`config.mk`:
```
export PLATFORM = asap7
export DESIGN_NAME = alu_result_writeback
export DESIGN_NICKNAME = d
export VERILOG_FILES = /design/src/rtl/alu_result_writeback.sv
export SDC_FILE = /design/constraint.sdc
export NUM_CORES = 1
export LEC_CHECK = 0
export CORE_MARGIN = 0.5
export CORE_UTILIZATION = 41
export CORNER = WC
export CTS_BUF_LIST = BUFx16f_ASAP7_75t_R
export CTS_CLUSTER_DIAMETER = 30
export CTS_CLUSTER_SIZE = 25
export DETAILED_ROUTE_END_ITERATION = 8
export DONT_BUFFER_PORTS = 1
export SETUP_SLACK_MARGIN = 2.0
export SLEW_MARGIN = 20
export SYNTH_ARGS = -nofsm -noshare
export SYNTH_HDL_FRONTEND = slang
export SYNTH_SLANG_ARGS = --single-unit
```
`constraint.sdc`:
```
# times in ps, capacitances in fF
create_clock -name clk -period 350 [get_ports clk]
set_input_delay 35 -clock clk [delete_from_list [all_inputs] [get_ports clk]]
set_output_delay 35 -clock clk [all_outputs]
set_load 2 [all_outputs]
```
`src/rtl/alu_result_writeback.sv`:
```
// ALU result writeback: buffers 33-bit ALU results in a small FIFO and serialises
// each into one (narrow) or two (wide) 16-bit register-file writes, maintaining
// carry/zero/negative flags.
// Optional build macro WB_R0_ZERO_EN: suppress every write that targets address 0.
module alu_result_writeback #(
  parameter int unsigned DEPTH = 2,
  parameter int unsigned AW    = 4
) (
  input  logic          clk,
  input  logic          rst_n,
  input  logic          res_valid,
  output logic          res_ready,
  input  logic [32:0]   res_data,
  input  logic          res_wide,
  input  logic [AW-1:0] res_dest,
  input  logic          rf_busy,
  output logic          rf_we,
  output logic [AW-1:0] rf_waddr,
  output logic [15:0]   rf_wdata,
  output logic          flag_c,
  output logic          flag_z,
  output logic          flag_n,
  output logic          wb_idle
);

  localparam int unsigned PW = (DEPTH > 2) ? $clog2(DEPTH) : 1;
  localparam int unsigned CW = PW + 1;
  localparam logic [PW-1:0] PtrLast = PW'(DEPTH - 1);
  localparam logic [CW-1:0] CntFull = CW'(DEPTH);

`ifdef WB_R0_ZERO_EN
  localparam bit R0Zero = 1'b1;
`else
  localparam bit R0Zero = 1'b0;
`endif

  localparam logic [1:0] StIdle = 2'd0;
  localparam logic [1:0] StLo   = 2'd1;
  localparam logic [1:0] StHi   = 2'd2;

  // FIFO storage, one field per array
  logic [15:0]   lo_mem   [DEPTH];
  logic [15:0]   hi_mem   [DEPTH];
  logic          c_mem    [DEPTH];
  logic          wide_mem [DEPTH];
  logic [AW-1:0] dest_mem [DEPTH];

  logic [PW-1:0] wr_ptr_q, wr_ptr_d;
  logic [PW-1:0] rd_ptr_q, rd_ptr_d;
  logic [CW-1:0] count_q, count_d;
  logic [1:0]    state_q, state_d;
  logic          hi_pend_q, hi_pend_d;  // LO of a wide entry issued, HI still owed
  logic          rf_we_q, rf_we_d;
  logic [AW-1:0] rf_waddr_q, rf_waddr_d;
  logic [15:0]   rf_wdata_q, rf_wdata_d;
  logic          flag_c_q, flag_c_d;
  logic          flag_z_q, flag_z_d;
  logic          flag_n_q, flag_n_d;

  logic          push, pop;
  logic          go_lo, go_hi;
  logic [15:0]   h_lo, h_hi;
  logic          h_c, h_wide;
  logic [AW-1:0] h_dest, h_hi_addr;

  assign res_ready = (count_q < CntFull);
  assign push      = res_valid && res_ready;
  assign wb_idle   = (count_q == '0) && (state_q == StIdle);

  assign h_lo      = lo_mem[rd_ptr_q];
  assign h_hi      = hi_mem[rd_ptr_q];
  assign h_c       = c_mem[rd_ptr_q];
  assign h_wide    = wide_mem[rd_ptr_q];
  assign h_dest    = dest_mem[rd_ptr_q];
  assign h_hi_addr = h_dest + AW'(1);

  assign rf_we    = rf_we_q;
  assign rf_waddr = rf_waddr_q;
  assign rf_wdata = rf_wdata_q;
  assign flag_c   = flag_c_q;
  assign flag_z   = flag_z_q;
  assign flag_n   = flag_n_q;

  // Decide which write (if any) to issue at the next edge
  always_comb begin
    go_lo   = 1'b0;
    go_hi   = 1'b0;
    state_d = state_q;
    case (state_q)
      StIdle: begin
        if ((count_q != '0) && !rf_busy) go_lo = 1'b1;
      end
      StLo: begin
        if (hi_pend_q) begin
          // Stall in LO with the write strobe dropped until the port frees up
          if (!rf_busy) go_hi = 1'b1;
        end else if ((count_q != '0) && !rf_busy) begin
          go_lo = 1'b1;
        end else begin
          state_d = StIdle;
        end
      end
      StHi: begin
        if ((count_q != '0) && !rf_busy) go_lo = 1'b1;
        else                             state_d = StIdle;
      end
      default: state_d = StIdle;
    endcase
    if (go_lo) state_d = StLo;
    if (go_hi) state_d = StHi;
  end

  // Registered write port, flags and pop strobe; pop coincides with the last write issued
  always_comb begin
    pop        = 1'b0;
    hi_pend_d  = hi_pend_q;
    rf_we_d    = 1'b0;
    rf_waddr_d = rf_waddr_q;
    rf_wdata_d = rf_wdata_q;
    flag_c_d   = flag_c_q;
    flag_z_d   = flag_z_q;
    flag_n_d   = flag_n_q;
    if (go_lo) begin
      rf_we_d    = !(R0Zero && (h_dest == '0));
      rf_waddr_d = h_dest;
      rf_wdata_d = h_lo;
      flag_c_d   = h_c;
      flag_z_d   = h_wide ? ({h_hi, h_lo} == 32'd0) : (h_lo == 16'd0);
      flag_n_d   = h_wide ? h_hi[15] : h_lo[15];
      hi_pend_d  = h_wide;
      pop        = !h_wide;
    end else if (go_hi) begin
      rf_we_d    = !(R0Zero && (h_hi_addr == '0));
      rf_waddr_d = h_hi_addr;
      rf_wdata_d = h_hi;
      hi_pend_d  = 1'b0;
      pop        = 1'b1;
    end
  end

  // FIFO pointer and occupancy update
  always_comb begin
    wr_ptr_d = wr_ptr_q;
    rd_ptr_d = rd_ptr_q;
    count_d  = count_q;
    if (push) wr_ptr_d = (wr_ptr_q == PtrLast) ? '0 : wr_ptr_q + 1'b1;
    if (pop)  rd_ptr_d = (rd_ptr_q == PtrLast) ? '0 : rd_ptr_q + 1'b1;
    case ({push, pop})
      2'b10:   count_d = count_q + 1'b1;
      2'b01:   count_d = count_q - 1'b1;
      default: count_d = count_q;
    endcase
  end

  // State, pointers and registered outputs with synchronous reset
  always_ff @(posedge clk) begin
    if (!rst_n) begin
      wr_ptr_q   <= '0;
      rd_ptr_q   <= '0;
      count_q    <= '0;
      state_q    <= StIdle;
      hi_pend_q  <= 1'b0;
      rf_we_q    <= 1'b0;
      rf_waddr_q <= '0;
      rf_wdata_q <= '0;
      flag_c_q   <= 1'b0;
      flag_z_q   <= 1'b0;
      flag_n_q   <= 1'b0;
    end else begin
      wr_ptr_q   <= wr_ptr_d;
      rd_ptr_q   <= rd_ptr_d;
      count_q    <= count_d;
      state_q    <= state_d;
      hi_pend_q  <= hi_pend_d;
      rf_we_q    <= rf_we_d;
      rf_waddr_q <= rf_waddr_d;
      rf_wdata_q <= rf_wdata_d;
      flag_c_q   <= flag_c_d;
      flag_z_q   <= flag_z_d;
      flag_n_q   <= flag_n_d;
    end
  end

  // FIFO payload capture; contents are don't-care until count covers them
  always_ff @(posedge clk) begin
    if (push) begin
      lo_mem[wr_ptr_q]   <= res_data[15:0];
      hi_mem[wr_ptr_q]   <= res_data[31:16];
      c_mem[wr_ptr_q]    <= res_data[32];
      wide_mem[wr_ptr_q] <= res_wide;
      dest_mem[wr_ptr_q] <= res_dest;
    end
  end

endmodule

```
* Word level (Yosys, flattened, before mapping)
Memory sizes are Yosys's and may differ from the RTL's. A register that Yosys moved wholly into a read port is not among the register bits. Cells that the tools add are included.
Storage, ports and cells: latch bits 0, logic and storage cells 83, memories 5, ROM bits 0, bits in writable memories 76, flip-flop bits (word level) 30
Operators by class: $lt $le $gt $ge 1, reductions and logical operators 17, shifts and indexed selects 0, equality and inequality tests 8, $mul 0, bitwise gates (word level) 1, divide/modulo/power cells 0, $add $sub $neg 5, multiplexer cells 35
Memory list:
- hi_mem | depth 2, bits a word 16, read ports 1, clocked after Yosys merged registers in 1, wr ports 1, RTL line 43 | logic [15:0] hi_mem [DEPTH];
- lo_mem | depth 2, bits a word 16, read ports 1, clocked after Yosys merged registers in 1, wr ports 1, RTL line 42 | logic [15:0] lo_mem [DEPTH];
- dest_mem | depth 2, bits a word 4, read ports 1, clocked after Yosys merged registers in 1, wr ports 1, RTL line 46 | logic [AW-1:0] dest_mem [DEPTH];
- c_mem | depth 2, bits a word 1, read ports 1, clocked after Yosys merged registers in 1, wr ports 1, RTL line 44 | logic c_mem [DEPTH];
- wide_mem | depth 2, bits a word 1, read ports 1, clocked after Yosys merged registers in 1, wr ports 1, RTL line 45 | logic wide_mem [DEPTH];
Operators with widths (count):
- $logic_not 32->1 | 1
- $mux 16 | 2
- $mux 1 | 24
- $logic_not 16->1 | 1
- $mux 2 | 4
- $mux 4 | 2
- $ne 3x3->1 const B | 2
- $pmux 2 s3 | 1
- $reduce_bool 2->1 | 3
- $add 4x1->4 const B | 1
- $eq 2x1->1 const B | 2
- $eq 2x2->1 const B | 2
- $logic_not 2->1 | 2
- $ne 4x4->1 const B | 1
- $pmux 2 s2 | 1
- $reduce_and 2->1 | 2
- $reduce_or 2->1 | 2
- $logic_and 1x1->1 | 3
- $logic_not 1->1 | 3
- $add 1x1->1 const B | 2
- $add 2x1->2 const B | 1
- $lt 2x2->1 const B | 1
- $ne 2x2->1 const B | 1
- $pmux 1 s2 | 1
- 2 further kinds | 2

* Logic depth before layout (Yosys ltp)
Gate-level depths: netlist (run 1).
depth after elaboration 8, gate-level depth with buffers 7, depth with buffers taken out 5

* Worst setup path after synthesis (run 1)
No wires, ideal clock.
path type reg-to-reg, from reg count_q[1], to reg count_q[1], required time 321.2 ps, cell stages (with the launch flop) 8, library setup time 28.8 ps, slack -56.0 ps, arrival time 377.2 ps, clock period less this slack 406.0 ps, path through DFFHQNx1 > BUFx6f > AOI21x1 > AO32x1 > BUFx6f > OA21x2 > AND4x1 > OA31x2
Between the ends: longest elaborated chain between the ends 8
Ends and longest elaborated chain:
- start: declaration | RTL line 50 | logic [CW-1:0] count_q, count_d;
- start signal: assignment | RTL line 172 | count_q <= count_d;
- $reduce_bool 2->1 | RTL line 91, 97, 104
- $logic_and 1x1->1 | RTL line 91, 97, 104
- $mux 1 | RTL line 91, 97, 104
- $mux 1 | RTL line 94 | if (hi_pend_q) begin
- $pmux 1 s2 | RTL line 89 | case (state_q)
- $mux 1 | RTL line 123 | if (go_lo) begin
- $eq 2x1->1 / $eq 2x2->1 (equally long branches) | RTL line 148 | case ({push, pop})
- $pmux 2 s2 / $reduce_bool 2->1 (equally long branches)
Parallel ways exist; a longest one is shown, timed or not. A chain may end at the register's enable or synchronous reset.

==> results of run 1 <==
[logic make-up after synthesis]
family,synth area share
AND/OR/NAND/NOR,0.236
buffers and inverters,0.0661
AO/OA/AOI/OAI,0.236
XOR/XNOR,0.0115
flip-flops,0.450
[worst register-to-register path, stage delays in order, from the launching register on]
cell	delay, ps
DFFHQNx2_ASAP7_75t_R	95
BUFx3_ASAP7_75t_R	41
AND2x4_ASAP7_75t_R	29
AO21x1_ASAP7_75t_R	40
BUFx2_ASAP7_75t_R	38
AO21x1_ASAP7_75t_R	32
AO21x1_ASAP7_75t_R	30
OA211x2_ASAP7_75t_R	52
[cells in the final DEF (no fill, tap or decap), drive strengths merged]
cell	count
AND2	35
AND3	9
AND4	13
AND5	2
AO21	102
AO221	3
AO31	1
AO32	3
AO33	4
AOI21	9
AOI211	2
BUF	130
DFFHQN	108
INV	42
NAND2	25
NOR2	94
NOR3	2
OA21	22
OA211	8
OA31	1
OAI22	8
OR2	2
OR3	1
OR4	1
XNOR2	3
XOR2	2
[per-layer routing]
metal	up-vias	global-route usage	part of all wire
M7	-	0	0
M6	0	0	0
M5	0	0.0253	0.027
M4	42	0.0290	0.068
M3	188	0.158	0.44
M2	2578	0.232	0.46
M1	1970	-	-
[power groups by stage]
stage / clock network (µW) / registers [µW] / logic [µW]
after global routing: 293 / 601 / 654
after CTS: 284 / 594 / 587
after global placement: 0 / 602 / 564
final: 282 / 594 / 623
after detailed placement: 0 / 601 / 569
after floorplan: 0 / 591 / 461
[path summary, 6_finish.rpt]
kind                                          start                        to  slack (ps)
worst min register to register  flag_c$_SDFFE_PN0P_       flag_c$_SDFFE_PN0P_          87
worst min-delay path                   res_data[20]    hi_mem[0][4]$_DFFE_PP_           2
worst max-delay path                      flip-flop  rf_waddr[0]$_SDFFE_PN0P_         -16
worst max register to register            flip-flop  rf_waddr[0]$_SDFFE_PN0P_         -16
[metrics by stage]
stage / hold slack [ps] / std cells / total power [µW] / util
after floorplan: 47.7 / 535 / 1050 / -
after global placement: 42.0 / 658 / 1170 / 0.448
after detailed placement: 42.3 / 658 / 1170 / 0.448
after CTS: 0.257 / 715 / 1470 / 0.492
after global routing: 0.394 / 728 / 1550 / 0.506
final: 1.89 / 728 / 1500 / 0.506
[registers in the layout, summed over array words and instances (netlist names), 2 cells and up, named ones only]
register  cells
wide_mem      2
rf_waddr      4
hi_mem       32
dest_mem      8
state_q       2
count_q       2
rf_wdata     16
lo_mem       32
c_mem         2
[cell usage after synthesis]
cell type and instances:
OR4x1_ASAP7_75t_R 1, BUFx3_ASAP7_75t_R 1, AO31x2_ASAP7_75t_R 1, XOR2x2_ASAP7_75t_R 2, AOI211x1_ASAP7_75t_R 2, AOI21x1_ASAP7_75t_R 9, OR3x1_ASAP7_75t_R 1, AO32x1_ASAP7_75t_R 3
BUFx6f_ASAP7_75t_R 3, DFFHQNx1_ASAP7_75t_R 108, AO221x1_ASAP7_75t_R 3, OAI22x1_ASAP7_75t_R 8, OA211x2_ASAP7_75t_R 8, AND3x1_ASAP7_75t_R 9, OR2x2_ASAP7_75t_R 2, AO21x1_ASAP7_75t_R 102
AND5x1_ASAP7_75t_R 2, INVx1_ASAP7_75t_R 37, NAND2x1_ASAP7_75t_R 25, AO33x2_ASAP7_75t_R 4, NOR3x1_ASAP7_75t_R 2, AND4x1_ASAP7_75t_R 13, OA31x2_ASAP7_75t_R 1, BUFx2_ASAP7_75t_R 34
NOR2x1_ASAP7_75t_R 94, XNOR2x2_ASAP7_75t_R 3, OA21x2_ASAP7_75t_R 22, AND2x2_ASAP7_75t_R 35
[repair_timing]
action / in CTS / in global routing
setup buffers: 0 / 10
pin swaps: 5 / 12
hold endpoints to repair: 105 / 1
hold buffers: 41 / 1
resized for setup: 12 / 33
endpoints found under the setup margin: 24 / 64
cloned: 0 / 2
[final cells by class]
type | instances | area (µm²) | area share
clock buffers | 11 | 3.53 | 0.0414
inverters | 37 | 1.71 | 0.0200
repair buffers | 119 | 10.9 | 0.128
clock inverters | 5 | 0.365 | 0.00427
well taps | 96 | 2.80 | 0.0328
multi-input cells | 352 | 34.5 | 0.404
flip-flops and latches | 108 | 31.5 | 0.369
==> impl_results.rst, run 1 <==
.. list-table::
   :header-rows: 1

   * - Metric
     - Value
   * - Outcome
     - complete, but fails checks
   * - Violations in the final reports
     - negative setup slack
   * - Class of the tightest hold or removal check
     - in -> reg
   * - Crit Path Class
     - reg -> reg
   * - Share of total power consumed by net switching
     - 0.317
   * - CP Depth
     - 7
   * - Cell type of the slowest stage on the worst timing path
     - DFFHQNx2_ASAP7_75t_R
   * - Register area share after synthesis
     - 0.450
   * - Starting DRC count in detailed routing
     - 79
   * - Area of the die
     - 198 µm²
   * - Max-slew violations
     - 0
   * - Post-placement worst setup slack
     - -33.0 ps
   * - Number of input and output port buffers inserted
     - 0
   * - Insertion delay of the later-clocked pin in the worst-skew pair
     - approximately 68 ps
   * - Inserted Diodes
     - 0
   * - Capturing element type of the critical path
     - flip-flop
   * - Core Region
     - 169 µm²
   * - Std cell rows
     - 48
   * - Placed standard-cell area
     - 75.6 µm²
   * - Top post-synthesis cells by area
     - DFFHQNx1_ASAP7_75t_R (45%), AO21x1_ASAP7_75t_R (13%), NOR2x1_ASAP7_75t_R (12%)
   * - DRC violation count after routing
     - 0
   * - Horizontal die dimension
     - 14.1 µm
   * - Cell type with the largest total area after synthesis
     - DFFHQNx1_ASAP7_75t_R
   * - Count of boundary I/O pins
     - 68
   * - Sum of negative setup slack
     - -101 ps
   * - Detail Route M3 WL
     - 630 µm
   * - Via count of the first global-routing pass
     - 4411
   * - Average wire per cell in the routed design
     - ~2.0 µm
   * - Wire length on M4
     - 98 µm
   * - Maximum number of pins on one net before global-route repair
     - 31
   * - Crit-path max FO
     - 4
   * - Final Instance Area
     - 85.3 µm²
   * - Share of layout cells above drive strength 1
     - 0.347
   * - Max capacitance violation total
     - 0
   * - Cell family with most CP delay
     - compound AO/OA/AOI/OAI gates
   * - Total length of routed wires
     - 1.43 mm
   * - Headroom to the max-slew limit
     - 0.515
   * - CP required
     - around 400 ps
   * - Post-Route Skew
     - 6.22 ps
   * - Vias after detailed routing
     - roughly 4800
   * - Synth Instances
     - ~540
   * - Worst hold path cell count
     - 2
   * - Transition time at the pin with the least slew margin
     - 155 ps
   * - Most repeated library cell on the critical path
     - AO21x1_ASAP7_75t_R
   * - Global-route wire length before repair
     - 2.20 mm
   * - Number of distinct standard cells referenced by the synthesized netlist
     - 28
   * - Final period util
     - 1.04
   * - Gate power share
     - 0.416
   * - Max Root-Sink Buffers
     - 2
   * - Clock edge transition at the registers on the reported setup and hold paths
     - 19 ps
   * - Area growth from synthesis to final layout
     - 22.0%
   * - Worst Reg-to-Reg Cells
     - 7
   * - Number of sinks driven by the clock tree
     - around 110
   * - Share of power burned in the clock network
     - 0.188
   * - Total internal power
     - 1020 µW
   * - Max stage delay on crit path
     - approximately 95 ps
   * - Nets in the synthesized netlist
     - between 500 and 600
   * - Power share of the sequential group
     - 0.396
   * - Area share of the largest cell type after synthesis
     - 0.450
   * - Data arrival at the endpoint of the critical path
     - 425 ps
   * - Leakage
     - 1.08 µW
   * - Number of endpoints failing setup at the final stage
     - 10
   * - Worst path bufs/invs
     - 2
   * - Cell Pwr Density
     - 17600 nW/µm²
   * - Unrepaired setup endpoints after global routing
     - true
   * - CTS tree
     - built
   * - Number of H-tree levels
     - 3
   * - Number of buffers created by CTS
     - 9
   * - GRT Overall Usage
     - 0.0901
   * - Detailed placement HPWL
     - around 1.1 mm
   * - Layout filler cell count
     - ~900
   * - Min Tclk post-route
     - ~370 ps
   * - Number of vias per cell after detailed routing
     - roughly 6.6
   * - Final hold violations
     - 0
   * - Startpoint class of the critical path
     - flip-flop
   * - Total Nets Final
     - 669
   * - Peak supply drop
     - 4.61 mV
   * - Remaining global-route overflow
     - 0
   * - Synth Cell Area
     - between 60 and 70 µm²
   * - Synth warn
     - 1
   * - Effective utilization at floorplan
     - 0.415
   * - M2 Wirelength
     - 664 µm
   * - Net Sw Power
     - around 480 µW
   * - Max Fclk
     - roughly 2700 MHz
   * - Final RePlAce weighted congestion
     - 0.544
   * - Worst Slack Setup Final
     - -15.7 ps
   * - Synthesized area divided by synthesized cell count
     - 0.131 µm²
   * - DRT antenna net count
     - 0
   * - Critical path cell sequence
     - BUFx3 -> AND2x4 -> AO21x1 -> BUFx2 -> AO21x1 -> AO21x1 -> OA211x2
   * - Number of synthesized register bits
     - 108
   * - Die extent in y
     - ~14 µm
   * - Drt pass-1 iters
     - 4
   * - Clock tree root driver cell
     - BUFx16f_ASAP7_75t_R
No activity file was read; power rests on OpenSTA's default activity.
==> run 2: changes to the inputs <==
CORE_UTILIZATION = 40   (was 41)
PLACE_DENSITY = 0.54   (was default)
clock period = 420 ps   (was 350 ps; I/O delays follow)
==> run 2 against run 1 <==
The run now ends clean. First-iteration DRC count increased by 14%. Combinational power shrank 33%. Core utilization shrank 4.5 points. Critical endpoint is now flag_n$_SDFFE_PN0P_. Highest routed layer unchanged.
==> impl_results.rst, run 2 (synthesis results as in run 1) <==
.. list-table::
   :header-rows: 1

   * - Metric
     - Value
   * - Outcome
     - finished, final reports clean
   * - Die extent in y
     - 14.2 µm (+1.2%)
   * - Capturing element type of the critical path
     - flip-flop
   * - Inserted Diodes
     - 0 (unchanged)
   * - Data arrival at the endpoint of the critical path
     - 442 ps (+17 ps)
   * - Effective utilization at floorplan
     - 0.409 (-0.00510)
   * - Cell Pwr Density
     - 14900 nW/µm² (-15%)
   * - Max Fclk
     - 2490 MHz (-8.8%)
   * - GR Layer Usage M3
     - 0.151 (-0.00722)
   * - Std cell rows
     - 48 (unchanged)
   * - Remaining global-route overflow
     - 0 (unchanged)
   * - Vias after detailed routing
     - 4511 (-5.6%)
   * - Power share of the sequential group
     - 0.431 (+0.035)
   * - Via count of the first global-routing pass
     - 4163 (-5.6%)
   * - Number of vias per cell after detailed routing
     - 6.74 (+2.7%)
   * - Layout filler cell count
     - 885 (+0.11%)
   * - Clock tree root driver cell
     - BUFx16f_ASAP7_75t_R
   * - DRC violation count after routing
     - 0 (unchanged)
   * - Total internal power
     - 795 µW (-22%)
   * - Most used cells in the layout excluding fill and tap cells
     - DFFHQNx1_ASAP7_75t_R (107), AO21x1_ASAP7_75t_R (102), NOR2x1_ASAP7_75t_R (94)
   * - Transition time at the pin with the least slew margin
     - 146 ps (-8.94 ps)
   * - Average wire per cell in the routed design
     - 2.07 µm (+5.3%)
   * - Startpoint class of the critical path
     - flip-flop
   * - Total length of routed wires
     - 1.39 mm (-3.3%)
   * - Leakage
     - 0.930 µW (-14%)
   * - Number of buffers inserted to repair setup after CTS
     - 0 (unchanged)
   * - Net Sw Power
     - 376 µW (-21%)
   * - Detailed placement HPWL
     - 1.00 mm (-4.8%)
   * - Class of the tightest hold or removal check
     - in -> reg
   * - Global-route wire length before repair
     - 2.13 mm (-3.1%)
   * - Worst min-delay path startpoint
     - rst_n
   * - Unrepaired setup endpoints after global routing
     - false
   * - Horizontal die dimension
     - 14.2 µm (+1.2%)
   * - CP required
     - 461 ps (+52 ps)
   * - Final hold violations
     - 0 (unchanged)
   * - Final worst hold slack
     - 5.46 ps (+3.57 ps)
   * - Number of H-tree levels
     - 3 (unchanged)
   * - Core Region
     - 171 µm² (+1.2%)
   * - Crit Path Class
     - reg -> reg
   * - Starting DRC count in detailed routing
     - 90 (+14%)
   * - Max capacitance violation total
     - 0 (unchanged)
   * - Maximum number of pins on one net before global-route repair
     - 41 (+32%)
   * - Post-Route Skew
     - 7.86 ps (+1.64 ps)
   * - GRT Overall Usage
     - 0.0870 (-0.00313)
   * - M2 global-route usage
     - 0.225 (-0.00647)
   * - Worst Slack Setup Final
     - 18.9 ps (+34.6 ps)
   * - Area of the die
     - 202 µm² (+2.3%)
   * - Peak supply drop
     - 3.23 mV (-30%)
   * - Total Nets Final
     - 611 (-8.7%)
   * - Share of power burned in the clock network
     - 0.211 (+0.023)
   * - Insertion delay of the later-clocked pin in the worst-skew pair
     - 70 ps (+2 ps)
   * - Sum of negative setup slack
     - 0 ps (+101 ps)
   * - Number of buffers created by CTS
     - 9 (unchanged)
   * - Max-slew violations
     - 0 (unchanged)
   * - CTS tree
     - built
   * - Number of sinks driven by the clock tree
     - 108 (unchanged)
   * - Crit-path max FO
     - 26 (+22)
   * - Drt pass-1 iters
     - 3 (-1)
   * - Critical path cell sequence
     - BUFx2 -> BUFx6f -> AND2x2 -> AOI21x1 -> NAND2x1 -> OA211x2 -> AOI211x1
   * - Max stage delay on crit path
     - 108 ps (+12 ps)
   * - Number of endpoints failing setup at the final stage
     - 0 (-10)
   * - Share of total power consumed by net switching
     - 0.321 (+0.00391)
   * - Area growth from synthesis to final layout
     - 12.6%
   * - Post-placement worst setup slack
     - 26.8 ps (+59.8 ps)
   * - Final RePlAce weighted congestion
     - 0.549 (+0.94%)
   * - Count of boundary I/O pins
     - 68 (unchanged)
   * - Layout Utilization
     - 0.461 (-0.0447)
   * - M4 global-route usage
     - 0.0229 (-0.00609)
   * - Total of cells resized after clock tree synthesis
     - 0 (-12)
   * - Gate power share
     - 0.359 (-0.057)
   * - Share of layout cells above drive strength 1
     - 0.272 (-0.0743)
   * - Headroom to the max-slew limit
     - 0.543 (+0.0279)
   * - Most common library cell in the layout ignoring fill and taps
     - DFFHQNx1_ASAP7_75t_R
   * - Hold_buf cts
     - 41 (unchanged)
   * - Min Tclk post-route
     - 401 ps (+35.4 ps)
   * - Grt peak-use layer
     - M2
   * - Final period util
     - 0.955 (-0.0899)
   * - Max Root-Sink Buffers
     - 2 (unchanged)
   * - Tot Pwr
     - 1170 µW (-22%)
   * - Clock edge transition at the registers on the reported setup and hold paths
     - 19 ps (about the same)
   * - DRT antenna net count
     - 0 (unchanged)
   * - Number of input and output port buffers inserted
     - 0 (unchanged)
   * - Cell type of the slowest stage on the worst timing path
     - DFFHQNx2_ASAP7_75t_R
[run 2: cell count changes in the layout (fill, tap and decap cells not counted), moves of 4 or more]
cell	previous run	this run
AND2x2_ASAP7_75t_R	28	35
BUFx4f_ASAP7_75t_R	4	0
BUFx3_ASAP7_75t_R	16	1
BUFx2_ASAP7_75t_R	78	53
BUFx6f_ASAP7_75t_R	18	5
AND2x4_ASAP7_75t_R	7	0
[run 2: layout make-up]
cell class / instances / area [µm²] / area share
clock buffers: 12 / 3.85 / 0.0489
clock inverters: 3 / 0.233 / 0.00296
inverters: 37 / 1.63 / 0.0207
multi-input cells: 352 / 33.8 / 0.429
flip-flops and latches: 108 / 31.5 / 0.400
well taps: 96 / 2.80 / 0.0356
repair buffers: 61 / 4.91 / 0.0624
[run 2: routing by layer]
layer / wire length, µm / vias up / share of wire
M7: 0 / - / 0
M6: 0 / 0 / 0
M5: 42 / 0 / 0.030
M4: 90 / 48 / 0.065
M3: 586 / 201 / 0.42
M2: 666 / 2409 / 0.48
M1: - / 1853 / -
[run 2: power groups by stage]
| stage | Combinational [µW] | Sequential (µW) | Clock [µW] |
|---|---|---|---|
| after floorplan | 380 | 492 | 0 |
| after global placement | 408 | 513 | 0 |
| after detailed placement | 413 | 510 | 0 |
| after CTS | 422 | 504 | 250 |
| after global routing | 443 | 511 | 257 |
| final | 420 | 505 | 247 |
[run 2: worst max-delay path: cells and delay by family, from the launching register on]
family	cells	cell delay, ps
DFF	1	108
AOI/OAI and AO/OA	3	105
buffers and inverters	2	89
and+or+nand+nor	2	62
[run 2: worst paths after layout]
path,cells past startpoint,endpoint,slack (ps)
max reg2reg,7,flag_n$_SDFFE_PN0P_,19
max,7,flag_n$_SDFFE_PN0P_,19
min,1,rf_waddr[2]$_SDFFE_PN0P_,5
min reg2reg,1,flag_c$_SDFFE_PN0P_,88
[run 2: through the flow]
step                      cells  cell area (µm²)
after floorplan             535             69.9
after global placement      613             71.7
after detailed placement    613             71.7
after CTS                   669             78.7
after global routing        669             78.7
final                       669             78.7
==> run 3: changes to the inputs <==
PLACE_DENSITY = default   (was 0.54)
==> run 3 against run 2 <==
Sequential share of layout area up 0.14 points. Non-clock buffer count unchanged. Core utilization down 0.16 points. Largest cell class unchanged. Critical path type unchanged. Clock power down 9.7%. Combinational power about the same. Sequential cell count unchanged. Worst hold slack better by 1.4 ps. Count of clock-buffer cells in the layout down 2. Clock skew down 2.3 ps. Die area unchanged.
==> impl_results.rst, run 3 (synthesis results as in run 1) <==
.. list-table::
   :header-rows: 1

   * - Metric
     - Value
   * - CTS tree
     - built
   * - Effective utilization at floorplan
     - 0.409 (unchanged)
   * - Critical path cell sequence
     - INVx2 -> BUFx6f -> BUFx2 -> AOI21x1 -> NAND2x1 -> OA211x2 -> AOI211x1
   * - Core Region
     - 171 µm² (unchanged)
   * - Number of buffers created by CTS
     - 9 (unchanged)
   * - Peak supply drop
     - 3.22 mV (-0.43%)
   * - Unrepaired setup endpoints after global routing
     - false
   * - Most common library cell in the layout ignoring fill and taps
     - DFFHQNx1_ASAP7_75t_R
   * - GR Layer Usage M3
     - 0.151 (+0.000308)
   * - Crit-path max FO
     - 23 (-12%)
   * - Vias after detailed routing
     - 4554 (+0.95%)
   * - Number of H-tree levels
     - 3 (unchanged)
   * - Std cell rows
     - 48 (unchanged)
   * - Startpoint class of the critical path
     - flip-flop
   * - Worst hold path cell count
     - 1 (unchanged)
   * - Max-slew violations
     - 0 (unchanged)
   * - Share of layout cells above drive strength 1
     - 0.274 (+0.00127)
   * - Horizontal die dimension
     - 14.2 µm (unchanged)
   * - Max Fclk
     - 2480 MHz (-0.40%)
   * - Starting DRC count in detailed routing
     - 154 (+71%)
   * - Maximum number of pins on one net before global-route repair
     - 31 (-24%)
   * - Number of endpoints failing setup at the final stage
     - 0 (unchanged)
   * - Class of the tightest hold or removal check
     - in -> reg
   * - CP required
     - 461 ps (about the same)
   * - Cell type of the slowest stage on the worst timing path
     - DFFHQNx2_ASAP7_75t_R
   * - Crit Path Class
     - reg -> reg
   * - Net Sw Power
     - 375 µW (-0.42%)
   * - Total length of routed wires
     - 1.39 mm (about the same)
   * - Outcome
     - finished, final reports clean
   * - Worst Reg-to-Reg Cells
     - 7 (unchanged)
   * - Sum of negative setup slack
     - 0 ps (unchanged)
   * - Power share of the sequential group
     - 0.441 (+0.010)
   * - M2 global-route usage
     - 0.225 (-0.000391)
   * - Total internal power
     - 774 µW (-2.7%)
   * - Remaining global-route overflow
     - 0 (unchanged)
   * - Grt peak-use layer
     - M2
   * - Insertion delay of the later-clocked pin in the worst-skew pair
     - 68 ps (-2 ps)
   * - Die extent in y
     - 14.2 µm (unchanged)
   * - DRT antenna net count
     - 0 (unchanged)
   * - Number of buffers inserted to repair setup after CTS
     - 0 (unchanged)
   * - Clock tree root driver cell
     - BUFx16f_ASAP7_75t_R
   * - Area growth from synthesis to final layout
     - 12.2%
   * - Post-Route Skew
     - 5.55 ps (-2.31 ps)
   * - Max Root-Sink Buffers
     - 2 (unchanged)
   * - Share of total power consumed by net switching
     - 0.326 (+0.00505)
   * - Layout Utilization
     - 0.459 (-0.00162)
   * - Number of sinks driven by the clock tree
     - 108 (unchanged)
   * - M4 global-route usage
     - 0.0235 (+0.000602)
   * - Clock edge transition at the registers on the reported setup and hold paths
     - 18 ps (about the same)
   * - Leakage
     - 0.924 µW (-0.71%)
   * - Via count of the first global-routing pass
     - 4238 (+1.8%)
   * - Inserted Diodes
     - 0 (unchanged)
   * - Drt pass-1 iters
     - 4 (+1)
   * - Final RePlAce weighted congestion
     - 0.550 (+0.22%)
   * - Average wire per cell in the routed design
     - 2.07 µm (-0.22%)
   * - Most used cells in the layout excluding fill and tap cells
     - DFFHQNx1_ASAP7_75t_R (107), AO21x1_ASAP7_75t_R (102), NOR2x1_ASAP7_75t_R (94)
   * - Total Nets Final
     - 611 (unchanged)
   * - Setup slack on the worst flop-to-flop path
     - 17 ps (-2 ps)
   * - Headroom to the max-slew limit
     - 0.569 (+0.0259)
   * - Final period util
     - 0.959 (+0.00387)
   * - Count of boundary I/O pins
     - 68 (unchanged)
   * - Area of the die
     - 202 µm² (unchanged)
   * - Number of input and output port buffers inserted
     - 0 (unchanged)
   * - Number of vias per cell after detailed routing
     - 6.80 (+0.80%)
   * - Final hold violations
     - 0 (unchanged)
   * - Capturing element type of the critical path
     - flip-flop
   * - Detailed placement HPWL
     - 1.02 mm (+2.0%)
   * - Gate power share
     - 0.365 (+0.006)
   * - Global-route wire length before repair
     - 2.16 mm (+1.0%)
   * - Share of power burned in the clock network
     - 0.194 (-0.017)
   * - Min Tclk post-route
     - 403 ps (+1.62 ps)
   * - Max stage delay on crit path
     - 100 ps (-7 ps)
   * - Transition time at the pin with the least slew margin
     - 138 ps (-8.28 ps)
   * - Data arrival at the endpoint of the critical path
     - 443 ps (+2 ps)
   * - Cell Pwr Density
     - 14600 nW/µm² (-1.6%)
   * - DRC violation count after routing
     - 0 (unchanged)
   * - Max capacitance violation total
     - 0 (unchanged)
   * - GRT Overall Usage
     - 0.0877 (+0.000761)
-- run 3: cell count changes in the layout (fill, tap and decap cells not counted) --
cell	change
BUFx6f_ASAP7_75t_R	+2
INVx6_ASAP7_75t_R	+1
BUFx3_ASAP7_75t_R	+1
BUFx2_ASAP7_75t_R	-3
INVx2_ASAP7_75t_R	+2
INVx3_ASAP7_75t_R	+1
INVx5_ASAP7_75t_R	-1
BUFx16f_ASAP7_75t_R	-2
-- run 3: worst max-delay path: cells and delay by family (launching register included) --
family | cells | cell delay, ps
AOI/OAI and AO/OA | 3 | 108
DFF | 1 | 100
buffers and inverters | 3 | 146
and+or+nand+nor | 1 | 16
-- run 3: final cells by class --
type,count,area [µm²]
clock buffer,10,3.21
clock inverter,6,0.437
fill,890,92.3
inverter,37,1.63
multi-input combinational,352,33.8
sequential,108,31.5
tap,96,2.80
timing repair buffer,61,5.07
-- run 3: timing repair --
item | 4_1_cts | 5_1_grt
hold buffers | 41 | 0
gates resized for setup | 0 | 0
setup endpoints to repair | 0 | 0
hold endpoints to repair | 103 | 0
-- run 3: path summary, 6_finish.rpt --
kind,endpoint,start
min reg2reg,flag_c$_SDFFE_PN0P_,flag_c$_SDFFE_PN0P_
max reg2reg,flag_n$_SDFFE_PN0P_,flip-flop
min,rf_waddr[0]$_SDFFE_PN0P_,rst_n
max,flag_n$_SDFFE_PN0P_,flip-flop
-- run 3: layer usage --
| metal | up-vias | routed length [µm] |
|---|---|---|
| M7 | - | 0 |
| M6 | 0 | 0 |
| M5 | 0 | 51 |
| M4 | 46 | 107 |
| M3 | 224 | 587 |
| M2 | 2430 | 638 |
| M1 | 1854 | - |
-- run 3: stage by stage --
step / hold slack [ps] / power [µW] / worst slack, ps / cells / instance area [µm²]
final: 6.86 / 1150 / 17.3 / 670 / 78.5
after detailed placement: 49.3 / 924 / 25.2 / 613 / 71.8
after CTS: 4.42 / 1150 / 20.8 / 670 / 78.5
after floorplan: 54.7 / 872 / 14.0 / 535 / 69.9
after global routing: 3.35 / 1190 / 6.08 / 670 / 78.5
after global placement: 49.1 / 922 / 29.4 / 613 / 71.8
-- run 3: power groups by stage --
stage	logic, µW	registers (µW)	clock network (µW)
3_5_place_dp	412	512	0
4_1_cts	421	506	226
6_report	420	506	223
5_1_grt	442	512	234
2_1_floorplan	380	492	0
3_3_place_gp	408	514	0
